## config.mk

```make
export PLATFORM = asap7
export DESIGN_NAME = ipu_arb_merge_slicer
export DESIGN_NICKNAME = d
export VERILOG_FILES = /design/src/rtl/ipu_arb_merge_slicer.sv
export SDC_FILE = /design/constraint.sdc
export NUM_CORES = 1
export LEC_CHECK = 0
export ABC_AREA = 1
export BUFFER_PORTS_ARGS = -buffer_cell BUFx2_ASAP7_75t_R
export CAP_MARGIN = 10
export CORE_MARGIN = 0.75
export CORE_UTILIZATION = 49
export CORNER = BC
export DETAILED_ROUTE_END_ITERATION = 10
export PLACE_DENSITY = 0.84
export REMOVE_ABC_BUFFERS = 1
export SETUP_SLACK_MARGIN = 20.0
export SLEW_MARGIN = 20
export SYNTH_ARGS = -nofsm -noshare
export SYNTH_HDL_FRONTEND = slang
export SYNTH_SLANG_ARGS = --single-unit
```

## constraint.sdc

```tcl
# times in ps, capacitances in fF
create_clock -name clk -period 230 [get_ports clk]
set_input_delay 11.5 -clock clk [delete_from_list [all_inputs] [get_ports clk]]
set_output_delay 11.5 -clock clk [all_outputs]
set_load 0.5 [all_outputs]
```

## src/rtl/ipu_arb_merge_slicer.sv

```systemverilog
// ============================================================================
// ipu_arb_merge_slicer
// ----------------------------------------------------------------------------
// Purpose:
//   Merges NUM_IN flit sources onto a single path. The source is chosen either
//   by an internal round-robin arbiter (EXT_SEL=0) or by tokens arriving on an
//   external select channel (EXT_SEL=1). Each issued flit is split into an
//   address field (flit MSBs) and a data field (flit LSBs). The two fields
//   leave on two independently handshaked output channels. A new flit is only
//   issued when both output slots can take it, so a flit is never split across
//   cycles.
//
// Handshake rule (all channels):
//   A transfer happens on a rising clk edge where valid and ready are both 1.
//   A producer holds valid and its payload stable until the transfer. in_ready
//   and ctl_ready are combinational from the valids and internal state. Neither
//   waits for a valid that is raised only in response to it.
//
// Ports:
//   clk        in   rising-edge clock
//   rst_n      in   asynchronous active-low reset
//   in_valid   in   [NUM_IN]       per-source flit valid
//   in_data    in   [NUM_IN*W]     flat flits, source i at [i*W +: W]
//   in_ready   out  [NUM_IN]       per-source accept, one-hot or zero
//   ctl_valid  in                  select token valid (EXT_SEL=1 only)
//   ctl_sel    in   [SEL_W]        source index to take next
//   ctl_ready  out                 select token consumed
//   addr_valid out                 address field valid
//   addr_out   out  [ADDR_W]       flit[W-1:DATA_W]
//   addr_ready in                  address consumer accept
//   data_valid out                 data field valid
//   data_out   out  [DATA_W]       flit[DATA_W-1:0]
//   data_ready in                  data consumer accept
//   err_sel    out                 one-cycle pulse: out-of-range token consumed
//   flit_cnt   out  [CNT_W]        issued flit count (wraps)
//   dbg_state  out                 select FSM state (0 = IDLE, 1 = WAIT)
// ============================================================================
module ipu_arb_merge_slicer #(
    parameter int NUM_IN  = 3,
    parameter int ADDR_W  = 7,
    parameter int DATA_W  = 4,
    parameter int SEL_W   = 2,
    parameter int EXT_SEL = 0,
    parameter int CNT_W   = 16
) (
    input  logic                                 clk,
    input  logic                                 rst_n,
    input  logic [NUM_IN-1:0]                    in_valid,
    input  logic [NUM_IN*(ADDR_W+DATA_W)-1:0]    in_data,
    output logic [NUM_IN-1:0]                    in_ready,
    input  logic                                 ctl_valid,
    input  logic [SEL_W-1:0]                     ctl_sel,
    output logic                                 ctl_ready,
    output logic                                 addr_valid,
    output logic [ADDR_W-1:0]                    addr_out,
    input  logic                                 addr_ready,
    output logic                                 data_valid,
    output logic [DATA_W-1:0]                    data_out,
    input  logic                                 data_ready,
    output logic                                 err_sel,
    output logic [CNT_W-1:0]                     flit_cnt,
    output logic                                 dbg_state
);

    localparam int W     = ADDR_W + DATA_W;
    localparam int PTR_W = (NUM_IN > 1) ? $clog2(NUM_IN) : 1;

    localparam logic [SEL_W:0]   LP_NUM_SEL = (SEL_W + 1)'(NUM_IN);
    localparam logic [PTR_W:0]   LP_NUM_PTR = (PTR_W + 1)'(NUM_IN);
    localparam logic [PTR_W-1:0] LP_LAST    = PTR_W'(NUM_IN - 1);

    typedef enum logic {
        ST_IDLE = 1'b0,
        ST_WAIT = 1'b1
    } state_t;

    // ------------------------------------------------------------------
    // State
    // ------------------------------------------------------------------
    state_t             r_state;
    state_t             w_state_nxt;
    logic [SEL_W-1:0]   r_sel;
    logic [PTR_W-1:0]   r_ptr;
    logic               r_addr_valid;
    logic               r_data_valid;
    logic [ADDR_W-1:0]  r_addr;
    logic [DATA_W-1:0]  r_data;
    logic               r_err_sel;
    logic [CNT_W-1:0]   r_cnt;

    // ------------------------------------------------------------------
    // Combinational nets
    // ------------------------------------------------------------------
    logic               w_slot_free_a;
    logic               w_slot_free_d;
    logic               w_issue_ok;
    logic               w_issue;
    logic               w_gnt_vld;
    logic [PTR_W-1:0]   w_gnt_idx;
    logic [2*NUM_IN-1:0] w_req_rot;
    logic [PTR_W:0]     w_rr_off;
    logic [PTR_W:0]     w_rr_sum;
    logic               w_rr_found;
    logic [W-1:0]       w_flit;
    logic               w_sel_in_range;
    logic               w_sel_load;
    logic               w_err_nxt;
    logic               w_ctl_ready;

    // A slot can take a new field if it is empty or is being drained this edge.
    // Issuing needs both slots (join), which keeps the two fields of one flit
    // together.
    assign w_slot_free_a = ~r_addr_valid | addr_ready;
    assign w_slot_free_d = ~r_data_valid | data_ready;
    assign w_issue_ok    = w_slot_free_a & w_slot_free_d;
    assign w_issue       = w_gnt_vld & w_issue_ok;

    assign w_sel_in_range = ({1'b0, ctl_sel} < LP_NUM_SEL);

    // ------------------------------------------------------------------
    // Grant selection
    // ------------------------------------------------------------------
    always_comb begin
        w_gnt_vld  = 1'b0;
        w_gnt_idx  = '0;
        w_req_rot  = '0;
        w_rr_off   = '0;
        w_rr_sum   = '0;
        w_rr_found = 1'b0;

        if (EXT_SEL != 0) begin
            // Only the latched source may be granted; the others stall.
            if (r_state == ST_WAIT) begin
                for (int i = 0; i < NUM_IN; i++) begin
                    if ((r_sel == SEL_W'(i)) && in_valid[i]) begin
                        w_gnt_vld = 1'b1;
                        w_gnt_idx = PTR_W'(i);
                    end
                end
            end
        end else begin
            // Rotate the request vector so that bit 0 is the source at r_ptr,
            // take the first set bit, then rotate the offset back.
            w_req_rot = {in_valid, in_valid} >> r_ptr;
            for (int j = 0; j < NUM_IN; j++) begin
                if (!w_rr_found && w_req_rot[j]) begin
                    w_rr_found = 1'b1;
                    w_rr_off   = (PTR_W + 1)'(j);
                end
            end
            w_rr_sum = {1'b0, r_ptr} + w_rr_off;
            if (w_rr_sum >= LP_NUM_PTR) begin
                w_rr_sum = w_rr_sum - LP_NUM_PTR;
            end
            w_gnt_vld = w_rr_found;
            w_gnt_idx = w_rr_sum[PTR_W-1:0];
        end
    end

    // Flit mux for the granted source.
    always_comb begin
        w_flit = '0;
        for (int i = 0; i < NUM_IN; i++) begin
            if (w_gnt_idx == PTR_W'(i)) begin
                w_flit = in_data[i*W +: W];
            end
        end
    end

    // in_ready is held low during reset so no source sees a phantom accept.
    always_comb begin
        in_ready = '0;
        for (int i = 0; i < NUM_IN; i++) begin
            in_ready[i] = rst_n & w_issue & (w_gnt_idx == PTR_W'(i));
        end
    end

    // ------------------------------------------------------------------
    // Select FSM (only active when EXT_SEL=1; parks in IDLE otherwise)
    // ------------------------------------------------------------------
    always_comb begin
        w_state_nxt = r_state;
        w_ctl_ready = 1'b0;
        w_sel_load  = 1'b0;
        w_err_nxt   = 1'b0;

        if (EXT_SEL != 0) begin
            case (r_state)
                ST_IDLE: begin
                    // IDLE always takes a token; an out-of-range one is
                    // dropped and reported instead of stalling the channel.
                    w_ctl_ready = 1'b1;
                    if (ctl_valid) begin
                        if (w_sel_in_range) begin
                            w_sel_load  = 1'b1;
                            w_state_nxt = ST_WAIT;
                        end else begin
                            w_err_nxt = 1'b1;
                        end
                    end
                end
                ST_WAIT: begin
                    if (w_issue) begin
                        w_state_nxt = ST_IDLE;
                    end
                end
                default: begin
                    w_state_nxt = ST_IDLE;
                end
            endcase
        end
    end

    assign ctl_ready = rst_n & w_ctl_ready;

    always_ff @(posedge clk or negedge rst_n) begin
        if (!rst_n) begin
            r_state   <= ST_IDLE;
            r_sel     <= '0;
            r_err_sel <= 1'b0;
        end else begin
            r_state   <= w_state_nxt;
            r_err_sel <= w_err_nxt;
            if (w_sel_load) begin
                r_sel <= ctl_sel;
            end
        end
    end

    // ------------------------------------------------------------------
    // Round-robin pointer
    // ------------------------------------------------------------------
    always_ff @(posedge clk or negedge rst_n) begin
        if (!rst_n) begin
            r_ptr <= '0;
        end else if ((EXT_SEL == 0) && w_issue) begin
            r_ptr <= (w_gnt_idx == LP_LAST) ? '0 : (w_gnt_idx + 1'b1);
        end
    end

    // ------------------------------------------------------------------
    // Output slots and flit counter
    // ------------------------------------------------------------------
    always_ff @(posedge clk or negedge rst_n) begin
        if (!rst_n) begin
            r_addr_valid <= 1'b0;
            r_data_valid <= 1'b0;
            r_addr       <= '0;
            r_data       <= '0;
            r_cnt        <= '0;
        end else if (w_issue) begin
            r_addr_valid <= 1'b1;
            r_data_valid <= 1'b1;
            r_addr       <= w_flit[W-1:DATA_W];
            r_data       <= w_flit[DATA_W-1:0];
            r_cnt        <= r_cnt + 1'b1;
        end else begin
            // Without a new issue each field drains on its own handshake;
            // the sibling keeps its value until it is taken too.
            if (r_addr_valid && addr_ready) begin
                r_addr_valid <= 1'b0;
            end
            if (r_data_valid && data_ready) begin
                r_data_valid <= 1'b0;
            end
        end
    end

    assign addr_valid = r_addr_valid;
    assign addr_out   = r_addr;
    assign data_valid = r_data_valid;
    assign data_out   = r_data;
    assign err_sel    = r_err_sel;
    assign flit_cnt   = r_cnt;
    assign dbg_state  = (r_state == ST_WAIT);

endmodule

```

## Word-level counts from Yosys, hierarchy flattened

Index checks and enable logic that the tools add are counted.
W data, S select, Z words.

- Output and inout port bits: 35
- Memories: 0
- Logic and storage cells: 47
- Input port bits: 43
- Bits in registers: 31
- Bits in latches: 0
- RAM bits: 0
- Bits in read-only memories: 0

- Reduce and logical (&&, ||, !) cells: 9
- Muxes and demuxes: 14
- Magnitude comparators: 1
- Bitwise operators: 10
- Shift operators: 1
- Multipliers: 0
- Div/mod/pow operators: 0
- Add/sub/neg operators: 4
- Equal/unequal tests: 2

Operator list:

| cell | count |
|---|---|
| $mux W11 | 3 |
| $add A16 B1 Y16 const B | 1 |
| $mux W1 | 8 |
| $and A1 B1 Y1 | 6 |
| $mux W2 | 3 |
| $shr A6 B2 Y3 | 1 |
| $logic_and A1 B1 Y1 | 4 |
| $reduce_bool A2 Y1 | 2 |
| $add A2 B2 Y3 | 1 |
| $ge A3 B2 Y1 const B | 1 |
| $add A2 B1 Y2 const B | 1 |
| $eq A2 B1 Y1 const B | 1 |
| $eq A2 B2 Y1 const B | 1 |
| $logic_not A1 Y1 | 2 |
| $logic_not A2 Y1 | 1 |
| $not A1 Y1 | 2 |
| $or A1 B1 Y1 | 2 |
| $sub A2 B2 Y2 const B | 1 |

## Depth between registers and ports, before layout

Gate-level depths: netlist of the first run.

- Depth after elaboration: 15
- Mapped depth: 14
- Mapped depth without buffers: 13

## Worst setup path before layout of the first run

Ideal clock, no wire load.

- Kind: register -> register
- Start: register r_ptr[0]
- End: register r_addr[0], in the netlist addr_out[0]
- Slack: -19.7 ps
- Required time: 214.9 ps
- Setup time: 15.1 ps
- Stages on the path, launching flop included: 14
- Buffers on the path: 2
- Clock period less this slack: 249.7 ps
- Arrival: 234.6 ps
- Path through: DFFASRHQNx1 BUFx12f INVx8 NAND2x2 AOI21x1 NOR2x2 INVx3 OAI21x1 NAND2x2 XNOR2x2 BUFx12f AOI21x1 OAI21x1 OAI21x1

- Longest elaborated chain between the ends: 15
- Elaborated cells on any way between the ends: 21
- Those cells by class: 2 x add/sub; 1 x order compare; 2 x eq/ne; 1 x shift; 9 x mux; 1 x bitwise; 5 x reduce/logical

RTL lines:

| element | RTL line | source |
|---|---|---|
| start, declared | 83 | `logic [PTR_W-1:0] r_ptr;` |
| start signal, assigned | 237 | `r_ptr <= (w_gnt_idx == LP_LAST) ? '0 : (w_gnt_idx + 1'b1);` |
| $shr A6 B2 Y3 | 144 | `w_req_rot = {in_valid, in_valid} >> r_ptr;` |
| $mux W1 | 146 | `if (!w_rr_found && w_req_rot[j]) begin` |
| $logic_not A1 Y1 | 146 |  |
| $logic_and A1 B1 Y1 | 146 |  |
| $mux W1 | 146 |  |
| $logic_not A1 Y1 | 146 |  |
| $logic_and A1 B1 Y1 | 146 |  |
| $mux W2 | 146 |  |
| $add A2 B2 Y3 | 151 | `w_rr_sum = {1'b0, r_ptr} + w_rr_off;` |
| $ge A3 B2 Y1 / $sub A2 B2 Y2 (equally long branches) | 152, 153 |  |
| $mux W2 | 152 | `if (w_rr_sum >= LP_NUM_PTR) begin` |
| $logic_not A2 Y1 | 164 | `if (w_gnt_idx == PTR_W'(i)) begin` |
| $mux W11 (3 in series) | 164 |  |
| end signal, assigned | 254 | `r_addr <= w_flit[W-1:DATA_W];` |
| end, declared | 86 | `logic [ADDR_W-1:0] r_addr;` |

Several ways; a longest one is shown, not always the timed one.
A chain may end at the register's enable or synchronous reset.

## Worst setup path in the final report of the first run

- Start: register r_ptr[0]
- End: output in_ready[2]

- Longest elaborated chain between the ends: 13
- Elaborated cells on any way between the ends: 18
- Those cells by class: 2 x add/sub; 1 x order compare; 1 x eq/ne; 1 x shift; 6 x mux; 3 x bitwise; 4 x reduce/logical

RTL lines:

| element | RTL line | source |
|---|---|---|
| $shr A6 B2 Y3 | 144 |  |
| $mux W1 | 146 |  |
| $logic_not A1 Y1 | 146 |  |
| $logic_and A1 B1 Y1 | 146 |  |
| $mux W1 | 146 |  |
| $logic_not A1 Y1 | 146 |  |
| $logic_and A1 B1 Y1 | 146 |  |
| $mux W2 | 146 |  |
| $add A2 B2 Y3 | 151 |  |
| $ge A3 B2 Y1 / $sub A2 B2 Y2 (equally long branches) | 152, 153 |  |
| $mux W2 | 152 |  |
| $eq A2 B2 Y1 | 174 | `in_ready[i] = rst_n & w_issue & (w_gnt_idx == PTR_W'(i));` |
| $and A1 B1 Y1 * | 174 |  |
| end, declared | 50 | `output logic [NUM_IN-1:0] in_ready,` |

Mark *: on every way between the ends. The rest lies on a longest branch, timed or not.

==> results of run 1 <==
==> per-layer routing <==
layer / part of all wire / vias to the layer above / global-route usage
M6: 0 / 0 / 0
M5: 0.028 / 0 / 0.02103
M4: 0.11 / 33 / 0.03743
M2: 0.35 / 1614 / 0.2174
M1: - / 1238 / -
M3: 0.51 / 181 / 0.2089
M7: 0 / - / 0
==> worst paths after layout <==
kind	to	slack, ps	cells after the start
max	in_ready[2]	-43	13
min	data_valid	4	4
max reg2reg	data_out[2]	-42	14
min reg2reg	addr_out[3]	48	3
max in group asynchronous	r_ptr[1]	210	3
min in group asynchronous	addr_out[3]	5	3
==> worst max-delay path: cells and delay by family, from the launching register on <==
family / cells / cell delay (ps)
and+or+nand+nor: 4 / 52
buffers and inverters: 6 / 83
DFF: 1 / 46
AOI/OAI and AO/OA: 3 / 40
==> power breakdown <==
part | leakage (nW) | internal, W | switching, W
Sequential | 3.51 | 0.000307 | 0.0000461
Combinational | 27.1 | 0.000873 | 0.000877
Clock | 0.554 | 0.0000668 | 0.0000768
==> cells in the final DEF, fill, tap and decap left out, types with 7 or more instances in the layout <==
cell type | Yosys | final
BUFx2 | 7 | 126
INVx1 | 48 | 45
BUFx3 | 2 | 41
NOR2x1 | 39 | 33
OAI21x1 | 32 | 32
DFFASRHQNx1 | 31 | 31
TIEHIx1 | 1 | 31
NAND2x1 | 34 | 27
AOI21x1 | 17 | 17
XOR2x2 | 14 | 14
NAND2x2 | 5 | 12
BUFx6f | 0 | 12
AO21x1 | 11 | 11
AND2x2 | 11 | 9
NOR2x2 | 1 | 7
NAND3x1 | 7 | 7
==> per-stage QoR <==
step	hold WS (ps)	std cells	instance area, sq um
final	3.519	551	54.59
after global routing	2.271	551	54.59
after CTS	0.06532	544	53.23
after detailed placement	17.61	473	46.41
after global placement	17.19	473	46.41
after floorplan	-5.404	302	35.52
==> cells in the mapped netlist (3+ instances only) <==
library cell  count
AND2x2           11
AND3x1            5
AO21x1           11
AOI21x1          17
BUFx2             7
DFFASRHQNx1      31
INVx1            48
NAND2x1          34
NAND2x2           5
NAND3x1           7
NOR2x1           39
NOR3x1            3
OAI21x1          32
XOR2x2           14
==> kinds of logic (layout without fill, tap and decap cells) <==
group,after synthesis,after routing,synth area share
simple gates,106,106,0.2925
flops,31,31,0.3316
other cells,2,34,0.002468
compound gates,63,63,0.1974
buf+inv,65,240,0.1082
xor+xnor,15,15,0.06787
==> area by class of cell <==
type / count / area share
clock buffers: 7 / 0.01229
clock inverters: 1 / 0.001603
inverters: 53 / 0.04808
multi-input cells: 184 / 0.3782
flip-flops and latches: 31 / 0.2153
well taps: 62 / 0.03312
tie cells: 34 / 0.02724
repair buffers: 179 / 0.2842
==> registers in the layout, summed over array words and instances, names as in the netlist <==
| signal | cells |
|---|---|
| r_ptr | 2 |
| flit_cnt | 16 |
| data_valid | 1 |
| data_out | 4 |
| addr_out | 7 |
| addr_valid | 1 |
==> what timing repair did <==
item                       in CTS  in global routing
setup endpoints to repair      34                 34
gates resized for setup        29                 11
setup buffers                  12                  6
cloned                          1                  0
hold endpoints to repair       24                  1
pin swaps                      18                 12
hold buffers                   50                  1
==> impl_metrics.env, run 1 <==
export IMPL_status="finished with violations"
export IMPL_violations="setup timing"
export IMPL_period_share=1.188
export IMPL_syn_instance_count=282
export IMPL_grt_overflow=0
export IMPL_cp_end_kind="primary output"
export IMPL_timing_final_hold_violations=0
export IMPL_setup_violations=29
export IMPL_drt_iter0_markers=29
export IMPL_slowest_stage="DFFASRHQNx1"
export IMPL_critical_path_max_stage_delay_ps=46
export IMPL_crit_path_start="r_ptr[0]"
export IMPL_hp_class="input pin to register"
export IMPL_cts_buffers=5
export IMPL_worst_slew_pin_slew_ps=46.04
export IMPL_cts_tree="built"
export IMPL_fin_ws_ps=-43.22
export IMPL_die_area_sq_um=100.1
export IMPL_crit_path_start_kind="register"
export IMPL_wl_m2_microns=279
export IMPL_grt_max_degree=21
export IMPL_nNetsFinal=531
export IMPL_antenna_cells=0
export IMPL_critPathRequiredTime_ps=219
export IMPL_synth_cell_types=27
export IMPL_power_density_nw_per_um2=41160
export IMPL_synth_top_cell_area_share=0.3316
export IMPL_crit_chain="BUFx6f -> NAND2x2 -> INVx2 -> OAI21x1 -> NAND2x1 -> AOI21x1 -> BUFx6f -> NOR2x2 -> INVx2 -> AOI21x1 -> BUFx3 -> AND3x1 -> BUFx3"
export IMPL_place_congestion=0.5759
export IMPL_drc=0
export IMPL_crit_fanout=7
export IMPL_port_buffers=71
export IMPL_clk_pin_slew_worst_paths_ps=25
export IMPL_wirelength_microns=795
export IMPL_die_x_microns=10.00
export IMPL_dr_pass1_iters=3
export IMPL_cp_arrival_ps=262
export IMPL_hpwl_microns=573.9
export IMPL_cap_violations=0
export IMPL_drv_slew=0
export IMPL_cts_sinks=31
export IMPL_start_util=0.4995
export IMPL_die_y_microns=10.00
export IMPL_antenna_left=0
export IMPL_num_rows=31
export IMPL_yosysSeqAreaShare=0.3316
export IMPL_place_ws_ps=-13.81
export IMPL_setup_tns_ps=-674.7
export IMPL_synth_avg_cell_area_sq_um=0.1257
export IMPL_finalCriticalPeriod_ps=273.2
export IMPL_hold_start="data_ready"
export IMPL_grt_pass1_wl_mm=1.303
export IMPL_yosysTopAreaCell="DFFASRHQNx1"
export IMPL_power_w=0.002247
export IMPL_wl_per_cell_microns=1.443
export IMPL_drive_above_1_share=0.4949
export IMPL_vias=3066
export IMPL_fin_util=0.7693
export IMPL_r2r_start="r_ptr[0]"
export IMPL_nFillCells=324
export IMPL_viasPerCell=5.564
export IMPL_ys_async_sr_fraction=1.000
export IMPL_regArea_sq_um=11.75
export IMPL_synth_flop_cell="DFFASRHQNx1"
export IMPL_clock_skew_ps=3.988
export IMPL_syn2layout_area_growth_pct=54.01
export IMPL_clockBufferDepth=2
export IMPL_coreArea_sq_um=70.96
export IMPL_max_freq_mhz=3660
export IMPL_cts_root_buf="BUFx2"
export IMPL_insertion_delay_ps=38
export IMPL_htree_levels=2
export IMPL_relSlewSlack=0.8561
export IMPL_syn_area_sq_um=35.44
export IMPL_yosys_top_cells_area="DFFASRHQNx1 33%, OAI21x1 11%, NOR2x1 9.6%"
export IMPL_critical_path_class="register to primary output"
export IMPL_pin_count=78
export IMPL_p_leak_nw=31.20
export IMPL_grt_usage=0.1002
export IMPL_grt_pass1_vias=3026
export IMPL_rsz0062_at_grt="true"
export IMPL_multi_input_area_sq_um=20.65
export IMPL_dr_wl_m4_microns=85
export IMPL_synth_warnings=1
export IMPL_ys_ff_latch=31
export IMPL_ir_drop_uv=13210
export IMPL_route_m3_wl_microns=408
Note: power is estimated with default switching activity, not from simulation.
==> inputs of run 2 (changes only) <==
--- a/config.mk
+++ b/config.mk
@@ -8,11 +8,13 @@
 export ABC_AREA = 1
 export BUFFER_PORTS_ARGS = -buffer_cell BUFx2_ASAP7_75t_R
 export CAP_MARGIN = 10
+export CELL_PAD_IN_SITES_DETAIL_PLACEMENT = 0
+export CELL_PAD_IN_SITES_GLOBAL_PLACEMENT = 1
 export CORE_MARGIN = 0.75
-export CORE_UTILIZATION = 49
+export CORE_UTILIZATION = 37
 export CORNER = BC
 export DETAILED_ROUTE_END_ITERATION = 10
-export PLACE_DENSITY = 0.84
+export PLACE_DENSITY = 0.83
 export REMOVE_ABC_BUFFERS = 1
 export SETUP_SLACK_MARGIN = 20.0
 export SLEW_MARGIN = 20
==> impl_metrics.env, run 2 (same netlist as run 1, synthesis figures left out) <==
export IMPL_crit_path_start_kind="register"
export IMPL_coreArea_sq_um=95.00
export IMPL_critical_path_max_stage_delay_ps=45
export IMPL_slowest_stage="DFFASRHQNx1"
export IMPL_clk_pin_slew_worst_paths_ps=24
export IMPL_setup_tns_ps=-572.5
export IMPL_cts_buffers=5
export IMPL_fin_ws_ps=-46.05
export IMPL_timing_final_hold_violations=0
export IMPL_die_y_microns=11.29
export IMPL_stdcell_count=564
export IMPL_relSlewSlack=0.8233
export IMPL_power_density_nw_per_um2=41100
export IMPL_hp_class="input pin to async pin"
export IMPL_cts_root_buf="BUFx2"
export IMPL_syn2layout_area_growth_pct=54.46
export IMPL_p_leak_nw=30.99
export IMPL_critical_path_class="register to primary output"
export IMPL_place_congestion=0.5392
export IMPL_final_common_cell="BUFx2"
export IMPL_wirelength_microns=797
export IMPL_hpwl_microns=605.7
export IMPL_nNetsFinal=534
export IMPL_placed_cell_area_sq_um=46.96
export IMPL_cts_tree="built"
export IMPL_htree_levels=2
export IMPL_start_util=0.3731
export IMPL_cp_end_kind="primary output"
export IMPL_antenna_left=0
export IMPL_ir_drop_uv=9599
export IMPL_finalCriticalPeriod_ps=276.1
export IMPL_cap_violations=0
export IMPL_grt_usage=0.08080
export IMPL_period_share=1.200
export IMPL_fin_util=0.5763
export IMPL_final_area_sq_um=54.75
export IMPL_critPathRequiredTime_ps=219
export IMPL_vias=3063
export IMPL_status="finished with violations"
export IMPL_grt_max_degree=25
export IMPL_num_rows=36
export IMPL_port_buffers=71
export IMPL_max_freq_mhz=3622
export IMPL_drt_iter0_markers=47
export IMPL_die_x_microns=11.29
export IMPL_grt_pass1_vias=3057
export IMPL_pin_count=78
export IMPL_insertion_delay_ps=38
export IMPL_drc=0
export IMPL_crit_chain="BUFx6f -> INVx8 -> NAND2x2 -> NAND2x1 -> NOR2x1 -> AOI21x1 -> NOR2x1 -> BUFx3 -> NOR2x1 -> AOI21x1 -> NOR2x1 -> AND3x1 -> BUFx2"
export IMPL_drive_above_1_share=0.4939
export IMPL_fin_hold_ws_ps=0.1361
export IMPL_dpl_cell_count=488
export IMPL_final_cell_mix="124 x BUFx2, 47 x BUFx3, 46 x INVx1, 33 x NOR2x1, 32 x OAI21x1"
export IMPL_viasPerCell=5.431
export IMPL_clock_skew_ps=3.912
export IMPL_dr_pass1_iters=2
export IMPL_crit_fanout=7
export IMPL_setup_violations=30
export IMPL_wl_per_cell_microns=1.413
export IMPL_die_area_sq_um=127.4
export IMPL_rsz0062_at_grt="true"
export IMPL_largest_reg_flops=16
export IMPL_antenna_cells=0
export IMPL_violations="setup timing"
export IMPL_cpMostUsedCell="NOR2x1"
export IMPL_drv_slew=0
export IMPL_cts_sinks=31
export IMPL_grt_pass1_wl_mm=1.328
export IMPL_grt_overflow=0
export IMPL_worst_slew_pin_slew_ps=56.53
export IMPL_cp_arrival_ps=265
export IMPL_clockBufferDepth=2
-- run 2: power breakdown --
part | switching, W | internal (W)
clock network | 0.0000715 | 0.0000736
registers | 0.0000452 | 0.000307
logic | 0.000868 | 0.000885
-- run 2: path summary, 6_finish.rpt --
path / start / endpoint / slack [ps] / depth (start not counted)
setup / recovery: r_ptr[0] / in_ready[0] / -46 / 13
hold / removal: rst_n / r_ptr[0] / 0.1 / 3
setup reg to reg: r_ptr[0] / addr_out[2] / -29 / 16
hold reg to reg: addr_out[3] / addr_out[3] / 49 / 3
max in group asynchronous: rst_n / flit_cnt[12] / 204 / 3
min in group clk: in_data[6] / addr_out[2] / 0.8 / 4
-- run 2: critical path, delay by kind of cell, from the launching register on --
family | cells | cell delay [ps]
compound gates | 2 | 32
buf+inv | 4 | 58
flops | 1 | 45
simple gates | 7 | 89
-- run 2: repair_timing --
| action | in CTS | in global routing |
|---|---|---|
| pin swaps | 22 | 7 |
| setup buffers | 16 | 4 |
| gates resized for setup | 30 | 9 |
| endpoints found under the hold margin | 20 | 1 |
| setup endpoints to repair | 34 | 34 |
| hold buffers | 47 | 1 |
-- run 2: cell type report --
class                      count  area (sq um)
sequential                    31         11.75
tap                           72         2.100
clock buffer                   8        0.7873
inverter                      53         2.552
multi-input combinational    184         20.65
tie                           34         1.487
fill                         533         40.26
timing repair buffer         182         15.43
-- run 2: metrics by stage --
step	power (W)	setup WS, ps
after detailed placement	0.001827	-15.34
after global placement	0.001813	-16.02
after CTS	0.002186	-45.36
after floorplan	0.001343	-129.9
final	0.002250	-46.05
after global routing	0.002335	-55.19
-- run 2: per-layer routing --
metal	up-vias	track usage	wire, microns
M7	-	0	0
M6	0	0	0
M5	0	0.01544	18
M4	39	0.03165	87
M3	172	0.1700	396
M2	1608	0.1743	295
M1	1244	-	-
==> inputs of run 3 (changes only) <==
--- a/config.mk
+++ b/config.mk
@@ -5,16 +5,15 @@
 export SDC_FILE = /design/constraint.sdc
 export NUM_CORES = 1
 export LEC_CHECK = 0
-export ABC_AREA = 1
-export BUFFER_PORTS_ARGS = -buffer_cell BUFx2_ASAP7_75t_R
+export BUFFER_PORTS_ARGS = -buffer_cell BUFx4_ASAP7_75t_R
 export CAP_MARGIN = 10
 export CELL_PAD_IN_SITES_DETAIL_PLACEMENT = 0
 export CELL_PAD_IN_SITES_GLOBAL_PLACEMENT = 1
 export CORE_MARGIN = 0.75
-export CORE_UTILIZATION = 37
+export CORE_UTILIZATION = 35
 export CORNER = BC
 export DETAILED_ROUTE_END_ITERATION = 10
-export PLACE_DENSITY = 0.83
+export PLACE_DENSITY = 0.82
 export REMOVE_ABC_BUFFERS = 1
 export SETUP_SLACK_MARGIN = 20.0
 export SLEW_MARGIN = 20
==> impl_metrics.env, run 3 <==
export IMPL_die_x_microns=10.32
export IMPL_cts_root_buf="BUFx2"
export IMPL_use_m4=0.03446
export IMPL_grt_usage=0.07292
export IMPL_internal_power_w=0.0007059
export IMPL_drive_above_1_share=0.4856
export IMPL_synth_common_cells="33 x INVx1, 31 x DFFASRHQNx1, 17 x OR3x1, 16 x XNOR2x2, 11 x AO21x1"
export IMPL_antenna_cells=0
export IMPL_cts_tree="built"
export IMPL_p_leak_nw=21.92
export IMPL_synth_flop_cell="DFFASRHQNx1"
export IMPL_start_util=0.3579
export IMPL_wl_per_cell_microns=1.637
export IMPL_synth_cell_types=31
export IMPL_cp_end_kind="primary output"
export IMPL_nNetsFinal=355
export IMPL_hpwl_microns=463.9
export IMPL_pin_count=78
export IMPL_synth_warnings=1
export IMPL_insertion_delay_ps=37
export IMPL_grt_pass1_vias=2113
export IMPL_m2_usage=0.1626
export IMPL_grt_pass1_wl_mm=1.003
export IMPL_yosys_cell_count_top_type="INVx1"
export IMPL_grt_busiest_layer="M2"
export IMPL_crit_chain="INVx1 -> OA211x2 -> AOI21x1 -> AND2x4 -> AND3x1 -> BUFx4f"
export IMPL_yosysSeqAreaShare=0.4317
export IMPL_dr_wl_m4_microns=65
export IMPL_drc=0
export IMPL_setup_tns_ps=0
export IMPL_final_cell_mix="70 x BUFx4, 32 x INVx1, 31 x DFFASRHQNx1, 31 x TIEHIx1"
export IMPL_use_m3=0.1328
export IMPL_p_sw_frac=0.3038
export IMPL_dr_pass1_iters=2
export IMPL_slowest_stage="DFFASRHQNx1"
export IMPL_critPathRequiredTime_ps=219
export IMPL_timing_final_hold_violations=0
export IMPL_cts_buffers=5
export IMPL_place_congestion=0.5264
export IMPL_stdcell_count=377
export IMPL_yosys_top_cells_area="DFFASRHQNx1 43%, XNOR2x2 9.4%, OR3x1 5.5%"
export IMPL_antenna_left=0
export IMPL_largest_reg_flops=16
export IMPL_synth_top_cell_area_share=0.4317
export IMPL_vias=2208
export IMPL_finalCriticalPeriod_ps=204.8
export IMPL_setup_violations=0
export IMPL_synth_avg_cell_area_sq_um=0.1389
export IMPL_wirelength_microns=617
export IMPL_crit_fanout=4
export IMPL_rsz0062_at_grt="true"
export IMPL_wl_m2_microns=239
export IMPL_clockBufferDepth=2
export IMPL_cts_sinks=31
export IMPL_viasPerCell=5.857
export IMPL_relSlewSlack=0.6800
export IMPL_clock_power_share=0.140
export IMPL_syn2layout_area_growth_pct=44.62
export IMPL_critical_path_max_stage_delay_ps=52
export IMPL_worst_slew_pin_slew_ps=102.4
export IMPL_yosysTopAreaCell="DFFASRHQNx1"
export IMPL_status="finished, final reports clean"
export IMPL_num_rows=32
export IMPL_ir_drop_uv=6280
export IMPL_coreArea_sq_um=76.05
export IMPL_clk_pin_slew_worst_paths_ps=22
export IMPL_ys_async_sr_fraction=1.000
export IMPL_combPwrFrac=0.521
export IMPL_period_share=0.8903
export IMPL_syn_instance_count=196
export IMPL_hp_class="input pin to register"
export IMPL_dpl_cell_count=355
export IMPL_ys_ff_latch=31
export IMPL_clock_skew_ps=3.358
export IMPL_max_freq_mhz=4883
export IMPL_die_area_sq_um=106.5
export IMPL_htree_levels=2
export IMPL_port_buffers=71
export IMPL_grt_overflow=0
export IMPL_p_seq_frac=0.339
export IMPL_power_density_nw_per_um2=25760
export IMPL_cap_violations=0
export IMPL_crit_path_start_kind="register"
export IMPL_final_common_cell="BUFx4"
export IMPL_critical_path_class="register to primary output"
export IMPL_syn_area_sq_um=27.22
export IMPL_die_y_microns=10.32
export IMPL_cp_arrival_ps=193
export IMPL_p_sw_w=0.0003080
export IMPL_drt_iter0_markers=18
export IMPL_route_m3_wl_microns=282
export IMPL_grt_max_degree=32
export IMPL_drv_slew=0
==> run 3: kinds of logic after synthesis <==
kind of cell / share of synthesized area
AOI/OAI and AO/OA: 0.1601
and+or+nand+nor: 0.2164
other: 0.003214
DFF: 0.4317
xor gates and xnor gates: 0.09427
buffers and inverters: 0.09427
==> run 3: routing by layer <==
| metal | share of wire | vias up |
|---|---|---|
| M6 | 0 | 0 |
| M3 | 0.46 | 147 |
| M7 | 0 | - |
| M2 | 0.39 | 1159 |
| M4 | 0.11 | 45 |
| M1 | - | 857 |
| M5 | 0.049 | 0 |
==> run 3: worst paths after layout <==
check,startpoint,to,slack [ps],depth (start not counted)
setup / recovery,r_ptr[1],in_ready[0],25,6
hold / removal,in_data[8],addr_out[4],2,3
setup reg to reg,flit_cnt[0],flit_cnt[15],28,5
hold reg to reg,flit_cnt[15],flit_cnt[15],52,1
max in group asynchronous,rst_n,flit_cnt[2],187,3
min in group asynchronous,rst_n,addr_out[1],18,3
==> run 3: repair_timing <==
action / in CTS / in global routing
resized for setup: 3 / 4
hold buffers: 4 / 0
endpoints found under the setup margin: 2 / 4
setup buffers: 7 / 3
pin swaps: 4 / 4
endpoints found under the hold margin: 33 / 0
==> run 3: through the flow <==
stage	hold slack (ps)	total power, W	area [sq um]	worst slack (ps)	utilization
2_1_floorplan	-5.404	0.0006415	27.56	34.89	-
3_3_place_gp	23.61	0.0008359	37.02	26.48	0.4868
3_5_place_dp	23.71	0.0008382	37.02	25.34	0.4868
4_1_cts	1.178	0.0009998	38.96	20.07	0.5123
5_1_grt	0.2247	0.001051	39.37	18.38	0.5176
6_report	2.053	0.001014	39.37	25.23	0.5176
==> run 3: layout make-up <==
class	count	area, sq um
tie cells	34	1.487
flip-flops and latches	31	11.75
inverters	34	1.516
clock buffers	8	0.7873
fillers	415	36.68
repair buffers	89	8.777
well taps	64	1.866
multi-input cells	117	13.18
==> run 3: power by group through the flow <==
stage / Sequential [W] / Combinational, W / Clock, W
4_1_cts: 0.000348 / 0.000508 / 0.000143
5_1_grt: 0.000349 / 0.000553 / 0.000149
3_3_place_gp: 0.000352 / 0.000484 / 0
2_1_floorplan: 0.000348 / 0.000293 / 0
6_report: 0.000344 / 0.000528 / 0.000142
3_5_place_dp: 0.000353 / 0.000485 / 0
==> run 3: worst max-delay path: cells and delay by family (launching register included) <==
| family | cells | cell delay (ps) |
|---|---|---|
| AO/OA/AOI/OAI | 2 | 45 |
| buffers and inverters | 2 | 24 |
| flip-flops | 1 | 52 |
| AND/OR/NAND/NOR | 2 | 35 |
